`src/rtl/oneapi_axs_to_avs_pixel_gasket.sv`:
```
// AXI4-Stream to Avalon-ST pixel ingress gasket: channel unpacking, SOF/EOL mapping, pre-SOF discard, 2-entry skid buffer.
// Optional statistics counters are enabled with `define ONEAPI_AXS_TO_AVS_STATS_EN.
module oneapi_axs_to_avs_pixel_gasket #(
    parameter int PARALLEL_PIXELS     = 4,
    parameter int BITS_PER_CHANNEL    = 10,
    parameter int CHANNELS            = 4,
    parameter int BITS_PER_CHANNEL_AV = 1 << $clog2(BITS_PER_CHANNEL),
    parameter int BITS_PER_PIXEL_AV   = BITS_PER_CHANNEL_AV * CHANNELS,
    parameter int BITS_AV             = BITS_PER_PIXEL_AV * PARALLEL_PIXELS,
    parameter int EMPTY_BITS          = $clog2(BITS_AV / 8),
    parameter int BITS_PER_PIXEL_AXI  = 8 * ((CHANNELS * BITS_PER_CHANNEL + 7) / 8),
    parameter int BITS_AXI            = BITS_PER_PIXEL_AXI * PARALLEL_PIXELS,
    parameter int TUSER_BITS          = (BITS_AXI + 7) / 8
) (
    input  logic                  csi_clk,
    input  logic                  rsi_reset,
    output logic                  axs_tready,
    input  logic                  axs_tvalid,
    input  logic [BITS_AXI-1:0]   axs_tdata,
    input  logic                  axs_tlast,
    input  logic [TUSER_BITS-1:0] axs_tuser,
    input  logic                  aso_ready,
    output logic                  aso_valid,
    output logic [BITS_AV-1:0]    aso_data,
    output logic                  aso_startofpacket,
    output logic                  aso_endofpacket,
`ifdef ONEAPI_AXS_TO_AVS_STATS_EN
    output logic [31:0]           stat_frames,
    output logic [31:0]           stat_lines,
    output logic [15:0]           stat_dropped,
`endif
    output logic [EMPTY_BITS-1:0] aso_empty
);

    typedef enum logic {WAIT_SOF, STREAM} state_t;

    typedef struct packed {
        logic [BITS_AV-1:0] data;
        logic               sop;
        logic               eop;
    } beat_t;

    state_t state_q, state_d;
    beat_t  in_beat, out_q, skid_q;
    logic   out_valid_q, skid_valid_q, skid_valid_d, tready_q;
    logic   accept, enq, drop, out_free;

    // Pad bits and tuser[TUSER_BITS-1:1] carry nothing for the kernel.
    logic unused_bits;
    assign unused_bits = ^{axs_tuser, axs_tdata};

    // NOTE: every always_comb output gets a default before any conditional write, so no latch is inferred.
    always_comb begin
        in_beat.data = '0;
        for (int p = 0; p < PARALLEL_PIXELS; p++) begin
            for (int c = 0; c < CHANNELS; c++) begin
                in_beat.data[p*BITS_PER_PIXEL_AV + c*BITS_PER_CHANNEL_AV +: BITS_PER_CHANNEL] =
                    axs_tdata[p*BITS_PER_PIXEL_AXI + c*BITS_PER_CHANNEL +: BITS_PER_CHANNEL];
            end
        end
        in_beat.sop = axs_tuser[0];
        in_beat.eop = axs_tlast;
    end

    assign accept   = axs_tvalid && tready_q;
    assign enq      = accept && ((state_q == STREAM) || axs_tuser[0]);
    assign drop     = accept && !enq;
    assign out_free = !out_valid_q || aso_ready;
    // tready is low exactly while the skid holds a beat, so enq and a full skid never coincide.
    assign skid_valid_d = !out_free && (skid_valid_q || enq);

    always_comb begin
        state_d = state_q;
        if (state_q == WAIT_SOF && enq) begin
            state_d = STREAM;
        end
    end

    // NOTE: sequential state uses non-blocking assignments so every register samples pre-edge values.
    always_ff @(posedge csi_clk) begin
        if (rsi_reset) begin
            state_q      <= WAIT_SOF;
            tready_q     <= 1'b0;
            out_valid_q  <= 1'b0;
            skid_valid_q <= 1'b0;
            // NOTE: the payload registers are reset too because aso_data must read zero out of reset.
            out_q        <= '0;
            skid_q       <= '0;
        end else begin
            state_q      <= state_d;
            tready_q     <= !skid_valid_d;
            skid_valid_q <= skid_valid_d;
            if (out_free) begin
                if (skid_valid_q) begin
                    out_q       <= skid_q;
                    out_valid_q <= 1'b1;
                end else begin
                    out_valid_q <= enq;
                    if (enq) begin
                        out_q <= in_beat;
                    end
                end
            end else if (enq) begin
                skid_q <= in_beat;
            end
        end
    end

    assign axs_tready        = tready_q;
    assign aso_valid         = out_valid_q;
    assign aso_data          = out_q.data;
    assign aso_startofpacket = out_q.sop;
    assign aso_endofpacket   = out_q.eop;
    assign aso_empty         = '0;

`ifdef ONEAPI_AXS_TO_AVS_STATS_EN
    logic [31:0] frames_q, lines_q;
    logic [15:0] dropped_q;

    always_ff @(posedge csi_clk) begin
        if (rsi_reset) begin
            frames_q  <= '0;
            lines_q   <= '0;
            dropped_q <= '0;
        end else begin
            if (enq && in_beat.sop) frames_q <= frames_q + 32'd1;
            if (enq && in_beat.eop) lines_q <= lines_q + 32'd1;
            if (drop && dropped_q != 16'hFFFF) dropped_q <= dropped_q + 16'd1;
        end
    end

    assign stat_frames  = frames_q;
    assign stat_lines   = lines_q;
    assign stat_dropped = dropped_q;
`endif

endmodule

```
`config.mk`:
```
export PLATFORM = ihp-sg13g2
export DESIGN_NAME = oneapi_axs_to_avs_pixel_gasket
export DESIGN_NICKNAME = d
export VERILOG_FILES = /design/src/rtl/oneapi_axs_to_avs_pixel_gasket.sv
export SDC_FILE = /design/constraint.sdc
export NUM_CORES = 1
export LEC_CHECK = 0
export ABC_AREA = 1
export ABC_CLOCK_PERIOD_IN_PS = 1600
export BUFFER_PORTS_ARGS = -buffer_cell sg13g2_buf_4
export CAP_MARGIN = 20
export CORE_AREA = 24 24 435 356
export DETAILED_ROUTE_END_ITERATION = 10
export DIE_AREA = 0 0 459 380
export MAX_ROUTING_LAYER = Metal4
export PLACE_DENSITY = 0.39
export SYNTH_ARGS = -nofsm -noshare
export SYNTH_HDL_FRONTEND = slang
export SYNTH_SLANG_ARGS = --single-unit
```
`constraint.sdc`:
```
create_clock -name csi_clk -period 1.6 [get_ports csi_clk]
set_input_delay 0.4 -clock csi_clk [delete_from_list [all_inputs] [get_ports csi_clk]]
set_output_delay 0.4 -clock csi_clk [all_outputs]
set_load 0.005 [all_outputs]
```
==> flow_summary.yaml, run 1 <==
layout:
  antenna_cells: 0
  final_cell_area_mm2: 0.0438
  layout-drive-gt1-share_pct: 24.9
  area_growth_pct: 30.3
  fin_nets: 3243
cts:
  post_cts_resized: 0
  tritoncts: "built"
  post-cts-setup-buffers: 0
  clock_latency_ps: 290
  htree_levels: 3
  clk_path_buf_depth: 3
  cts.sinks: 328
  cts_inserted_buffers: 50
  clockRootBuffer: "buf_16"
  clk_pin_slew_worst_paths_ps: 30
  hold_buffers: 0
grt:
  antenna_found_initial: 1
  grt_usage_pct: 8.60
  grt_pass1_wl_mm: 124
  grt_max_degree: 9
  grt-ovfl-total: 0
  first_global_vias: 16400
synthesis:
  synthTopCellsByArea: "dfrbpq_1 48%, nor2_1 8.8%, a21oi_1 4.5%"
  synthCells: 2233
  ys_ff_latch: 328
  synth.distinct_cells: 22
  yosysSeqAreaShare_pct: 47.8
  synth_top_area_share_pct: 47.8
  yosys_warnings: 1
  synth_area_mm2: 0.0336
  synth_area_leader_cell: "dfrbpq_1"
  avgSynthCellArea_um2: 15.0
routing:
  drtAntennaViolNets: 0
  routed_via_density: 4.85
  drc: 0
  drt-pass1-iter-count: 5
  wl_metal2_mm: 44.5
  routed_wl_mm: 85.4
  via_count: 14900
  dr_wl_metal3_mm: 40.4
  wl_per_cell_um: 27.9
  dr_wl_metal4_um: 515
  drt_iter0_drc: 425
setup_path:
  r2r-start: "axs_tready$_SDFF_PP0_"
  path_class: "reg -> reg"
  worst-endpoint-required_ps: 1750
  path_cells: "nand2_1 -> inv_1 -> nand2_2 -> nor2_2 -> buf_2 -> buf_8 -> buf_2 -> nor2_1 -> nor3_1"
  crit_top_cell: "buf_2"
  end_kind: "flop"
  worst-path-max-fanout: 8
  cp_slowest_cell: "dfrbpq_1"
  arrival_ps: 1520
  startpoint: "axs_tready$_SDFF_PP0_"
  start_kind: "flop"
  critical-path-max-stage-delay_ps: 250
power:
  power_density_mw_per_mm2: 489
  ir_drop_mv: 9.03
  p_leak_uw: 5.97
sta:
  min_period_over_period_pct: 85.7
  relSlewSlack_pct: 90.7
  slew_violations: 0
  setup_viol: 0
  worst_slew_pin_slew_ps: 233
  skew_ps: 11.5
  drv_fanout: 0
  fin_setup_tns_ps: 0
  rsz0062_at_grt: "false"
  hold_violations: 0
  timing.final.crit_period_ps: 1370
  max_freq_ghz: 0.729
hold_path:
  hold_path_class: "in -> reg"
  hold_start: "axs_tdata[74]"
run:
  maxCapViolCount: 0
die:
  dieArea_mm2: 0.174
  placementRows: 87
  initial_core_util_pct: 24.9
  die_y_um: 380
  nWellTaps: 0
  dieWidth_um: 459
  io_pins: 450
  core-area_mm2: 0.135
placement:
  placed_area_mm2: 0.0412
  io_buffers: 329
  gp_congestion: 0.647
  place_hpwl_mm: 70.1
outcome:
  status: "finished, final reports clean"
==> where the power goes <==
group	internal, µW	switching, µW
combinational	1040	866
sequential	11500	104
clock	5180	2750
total	17700	3720
==> critical path: cells and delay by family (launching register included) <==
kind	cells	cell delay [ps]
and+or+nand+nor	5	470
DFF	1	250
buffers and inverters	4	510
==> through the flow <==
step	hold WS, ps	std cells	power (µW)	worst slack, ps	util [%]
2_1_floorplan	290	2660	12700	404	-
3_3_place_gp	301	3006	13600	15.8	30.5
3_5_place_dp	303	3006	13600	1.59	30.5
4_1_cts	168	3063	21700	110	32.4
5_1_grt	170	3063	22200	37.8	32.4
6_report	282	3063	21400	229	32.4
==> Yosys cell counts (all sizes together) <==
| master | number |
|---|---|
| nor2 | 487 |
| dfrbpq | 328 |
| buf | 265 |
| inv | 169 |
| nand2 | 167 |
| a21oi | 165 |
| nor2b | 163 |
| nor3 | 163 |
| nand2b | 162 |
| nand3 | 162 |
| tiehi | 1 |
| tielo | 1 |
==> final timing paths <==
kind	end	slack (ps)	cells past startpoint
setup / recovery	skid_q[168]$_SDFFE_PP0P_	230	9
hold / removal	skid_q[118]$_SDFFE_PP0P_	280	3
setup reg to reg	skid_q[168]$_SDFFE_PP0P_	230	9
hold reg to reg	skid_q[119]$_SDFFE_PP0P_	310	2
==> cells in the final DEF, fill, tap and decap left out <==
master | Yosys | layout
nor2b_1 | 82 | 82
tielo | 1 | 101
tiehi | 1 | 328
buf_1 | 140 | 166
nand3_1 | 162 | 162
nor3_1 | 150 | 150
buf_8 | 19 | 41
nor2b_2 | 81 | 81
dfrbpq_1 | 328 | 328
buf_16 | 18 | 59
buf_2 | 44 | 53
inv_2 | 2 | 2
a21oi_1 | 165 | 165
nor3_2 | 13 | 13
buf_4 | 44 | 349
nand2b_2 | 80 | 80
inv_1 | 167 | 167
nor2_1 | 406 | 406
nand2b_1 | 82 | 82
nor2_2 | 81 | 81
nand2_1 | 163 | 163
nand2_2 | 4 | 4
==> cells by family after synthesis <==
| family | share of synthesized area [%] |
|---|---|
| and+or+nand+nor | 35.0 |
| buffers and inverters | 12.6 |
| DFF | 47.8 |
| AOI/OAI and AO/OA | 4.46 |
| other | 0.0432 |
==> flip-flops by register name, indices dropped and copies added (netlist names) <==
name and cells:
aso_data 160, aso_endofpacket 1, aso_startofpacket 1, aso_valid 1, axs_tready 1, skid_q 162, skid_valid_q 1, state_q 1
==> cell type report <==
type	instances	area (µm²)
tie	429	3110
sequential	328	16100
fill	8991	91300
timing repair buffer	611	7810
clock buffer	57	2590
inverter	169	924
multi-input combinational	1469	13300
==> metal layers <==
metal	global-route usage (%)	share of wire, %	up-vias
Metal1	-	-	8383
Metal3	11.0	47	55
Metal2	14.2	52	6415
Metal4	0	0.60	0
Metal5	-	0	-
Power figures use the tool's default switching activity.
==> run 2, diff against run 1 <==
--- a/config.mk
+++ b/config.mk
@@ -6,7 +6,7 @@
 export NUM_CORES = 1
 export LEC_CHECK = 0
 export ABC_AREA = 1
-export ABC_CLOCK_PERIOD_IN_PS = 1600
+export ABC_CLOCK_PERIOD_IN_PS = 1700
 export BUFFER_PORTS_ARGS = -buffer_cell sg13g2_buf_4
 export CAP_MARGIN = 20
 export CORE_AREA = 24 24 435 356
==> constraint.sdc (replaced) <==
create_clock -name csi_clk -period 1.7 [get_ports csi_clk]
set_input_delay 0.425 -clock csi_clk [delete_from_list [all_inputs] [get_ports csi_clk]]
set_output_delay 0.425 -clock csi_clk [all_outputs]
set_load 0.005 [all_outputs]
==> run 2 against run 1 <==
  * Sequential power fell by 6%
  * Setup slack improved by 33 ps
  * Sequential cell count did not move
  * Critical path type unchanged
  * Largest cell class unchanged
  * Largest power group unchanged
==> flow_summary.yaml, run 2 (synthesis results as in run 1) <==
die:
  core-area_mm2: 0.135
  dieWidth_um: 459
  die_y_um: 380
  dieArea_mm2: 0.174
  initial_core_util_pct: 24.9
  io_pins: 450
  placementRows: 87
  nWellTaps: 0
setup_path:
  path_class: "reg -> reg"
  start_kind: "flop"
  cp_slowest_cell: "dfrbpq_1"
  cp_top_family: "buffers and inverters"
  crit_buf_inv: 5
  worst-endpoint-required_ps: 1870
  critical-path-max-stage-delay_ps: 260
  path_cells: "nand2_1 -> inv_1 -> nand2_2 -> nor2_2 -> inv_2 -> buf_8 -> buf_2 -> buf_1 -> nor2_1 -> nor3_1"
  worst-path-max-fanout: 8
  arrival_ps: 1610
  end_kind: "flop"
sta:
  setup_viol: 0
  min_period_over_period_pct: 84.6
  fin_setup_tns_ps: 0
  skew_ps: 15.7
  hold_violations: 0
  timing.final.crit_period_ps: 1440
  worst_slew_pin_slew_ps: 225
  slew_violations: 0
  max_freq_ghz: 0.695
  rsz0062_at_grt: "false"
  drv_fanout: 0
  relSlewSlack_pct: 91.0
grt:
  first_global_vias: 16500
  grt-ovfl-total: 0
  grt_usage_pct: 8.57
  antenna_found_initial: 0
  grt_max_degree: 9
  grt_pass1_wl_mm: 124
layout:
  antenna_cells: 0
  fill_cells: 9077
  fin_nets: 3236
  final_util_pct: 32.2
  area_growth_pct: 29.6
  final_cell_mix: "406 x nor2_1, 349 x buf_4, 328 x dfrbpq_1, 328 x tiehi, 176 x buf_1"
  largest-register: "skid_q"
  layout-drive-gt1-share_pct: 24.4
  layout_commonest_cell: "nor2_1"
  largest_reg_flops: 162
  final_cells: 3056
routing:
  wl_metal2_mm: 44.9
  drt_iter0_drc: 359
  drtAntennaViolNets: 0
  routed_via_density: 4.83
  dr_wl_metal4_um: 119
  wl_per_cell_um: 27.8
  routed_wl_mm: 85.0
  dr_wl_metal3_mm: 40.0
  drt-pass1-iter-count: 4
  drc: 0
  via_count: 14800
cts:
  clk_pin_slew_worst_paths_ps: 30
  clock_latency_ps: 300
  cts.sinks: 328
  post_cts_resized: 0
  clk_path_buf_depth: 3
  tritoncts: "built"
  hold_buffers: 0
  htree_levels: 3
  cts_inserted_buffers: 50
  clockRootBuffer: "buf_16"
  post-cts-setup-buffers: 0
placement:
  io_buffers: 329
  gp_congestion: 0.649
  place_hpwl_mm: 69.8
  dpl.cell_count: 2999
power:
  netSwitchingFraction_pct: 17.3
  clkPwrFrac_pct: 37.1
  p_leak_uw: 5.96
  p_total_uw: 20100
  ir_drop_mv: 11.9
  power_density_mw_per_mm2: 462
  p_int_uw: 16600
  pwr-share-seq_pct: 54.1
  power.switching_uw: 3490
  pwr-share-comb_pct: 8.8
run:
  maxCapViolCount: 0
hold_path:
  hold_path_class: "in -> reg"
outcome:
  status: "finished, final reports clean"
run 2: final timing paths:
path                             from                        to  slack [ps]  cells after the start
min reg2reg  skid_q[148]$_SDFFE_PP0P_  skid_q[148]$_SDFFE_PP0P_         300                      2
max reg2reg     axs_tready$_SDFF_PP0_   skid_q[50]$_SDFFE_PP0P_         260                     10
max             axs_tready$_SDFF_PP0_   skid_q[50]$_SDFFE_PP0P_         260                     10
min                    axs_tdata[134]  skid_q[214]$_SDFFE_PP0P_         300                      3
run 2: per-stage QoR:
step	setup WS [ps]	area, µm²	hold WS, ps
after global routing	65.4	43500	181
after CTS	164	43500	229
after global placement	23.5	40900	300
after floorplan	479	36700	290
after detailed placement	14.0	40900	302
final	262	43500	305
run 2: layer usage:
layer / part of all wire (%) / vias up / global-route usage, %
Metal3: 47 / 40 / 10.9
Metal1: - / 8356 / -
Metal5: 0 / - / -
Metal2: 53 / 6374 / 14.2
Metal4: 0.14 / 0 / 0
run 2: power groups by stage:
stage / sequential (µW) / combinational (µW) / clock, µW
2_1_floorplan: 11000 / 1030 / 0
3_3_place_gp: 11000 / 1790 / 0
3_5_place_dp: 11000 / 1790 / 0
4_1_cts: 10900 / 1800 / 7640
5_1_grt: 10900 / 1980 / 7940
6_report: 10900 / 1770 / 7460
run 2: area by class of cell:
| cell class | count | area (µm²) | area share, % |
|---|---|---|---|
| inverters | 169 | 924 | 2.12 |
| multi-input cells | 1469 | 13300 | 30.5 |
| repair buffers | 604 | 7570 | 17.4 |
| flip-flops and latches | 328 | 16100 | 36.9 |
| clock buffers | 57 | 2590 | 5.94 |
| tie cells | 429 | 3110 | 7.15 |
run 2: worst min-delay path, delay by kind of cell:
kind | cells | cell delay, ps
buf+inv | 1 | 60
simple gates | 2 | 80
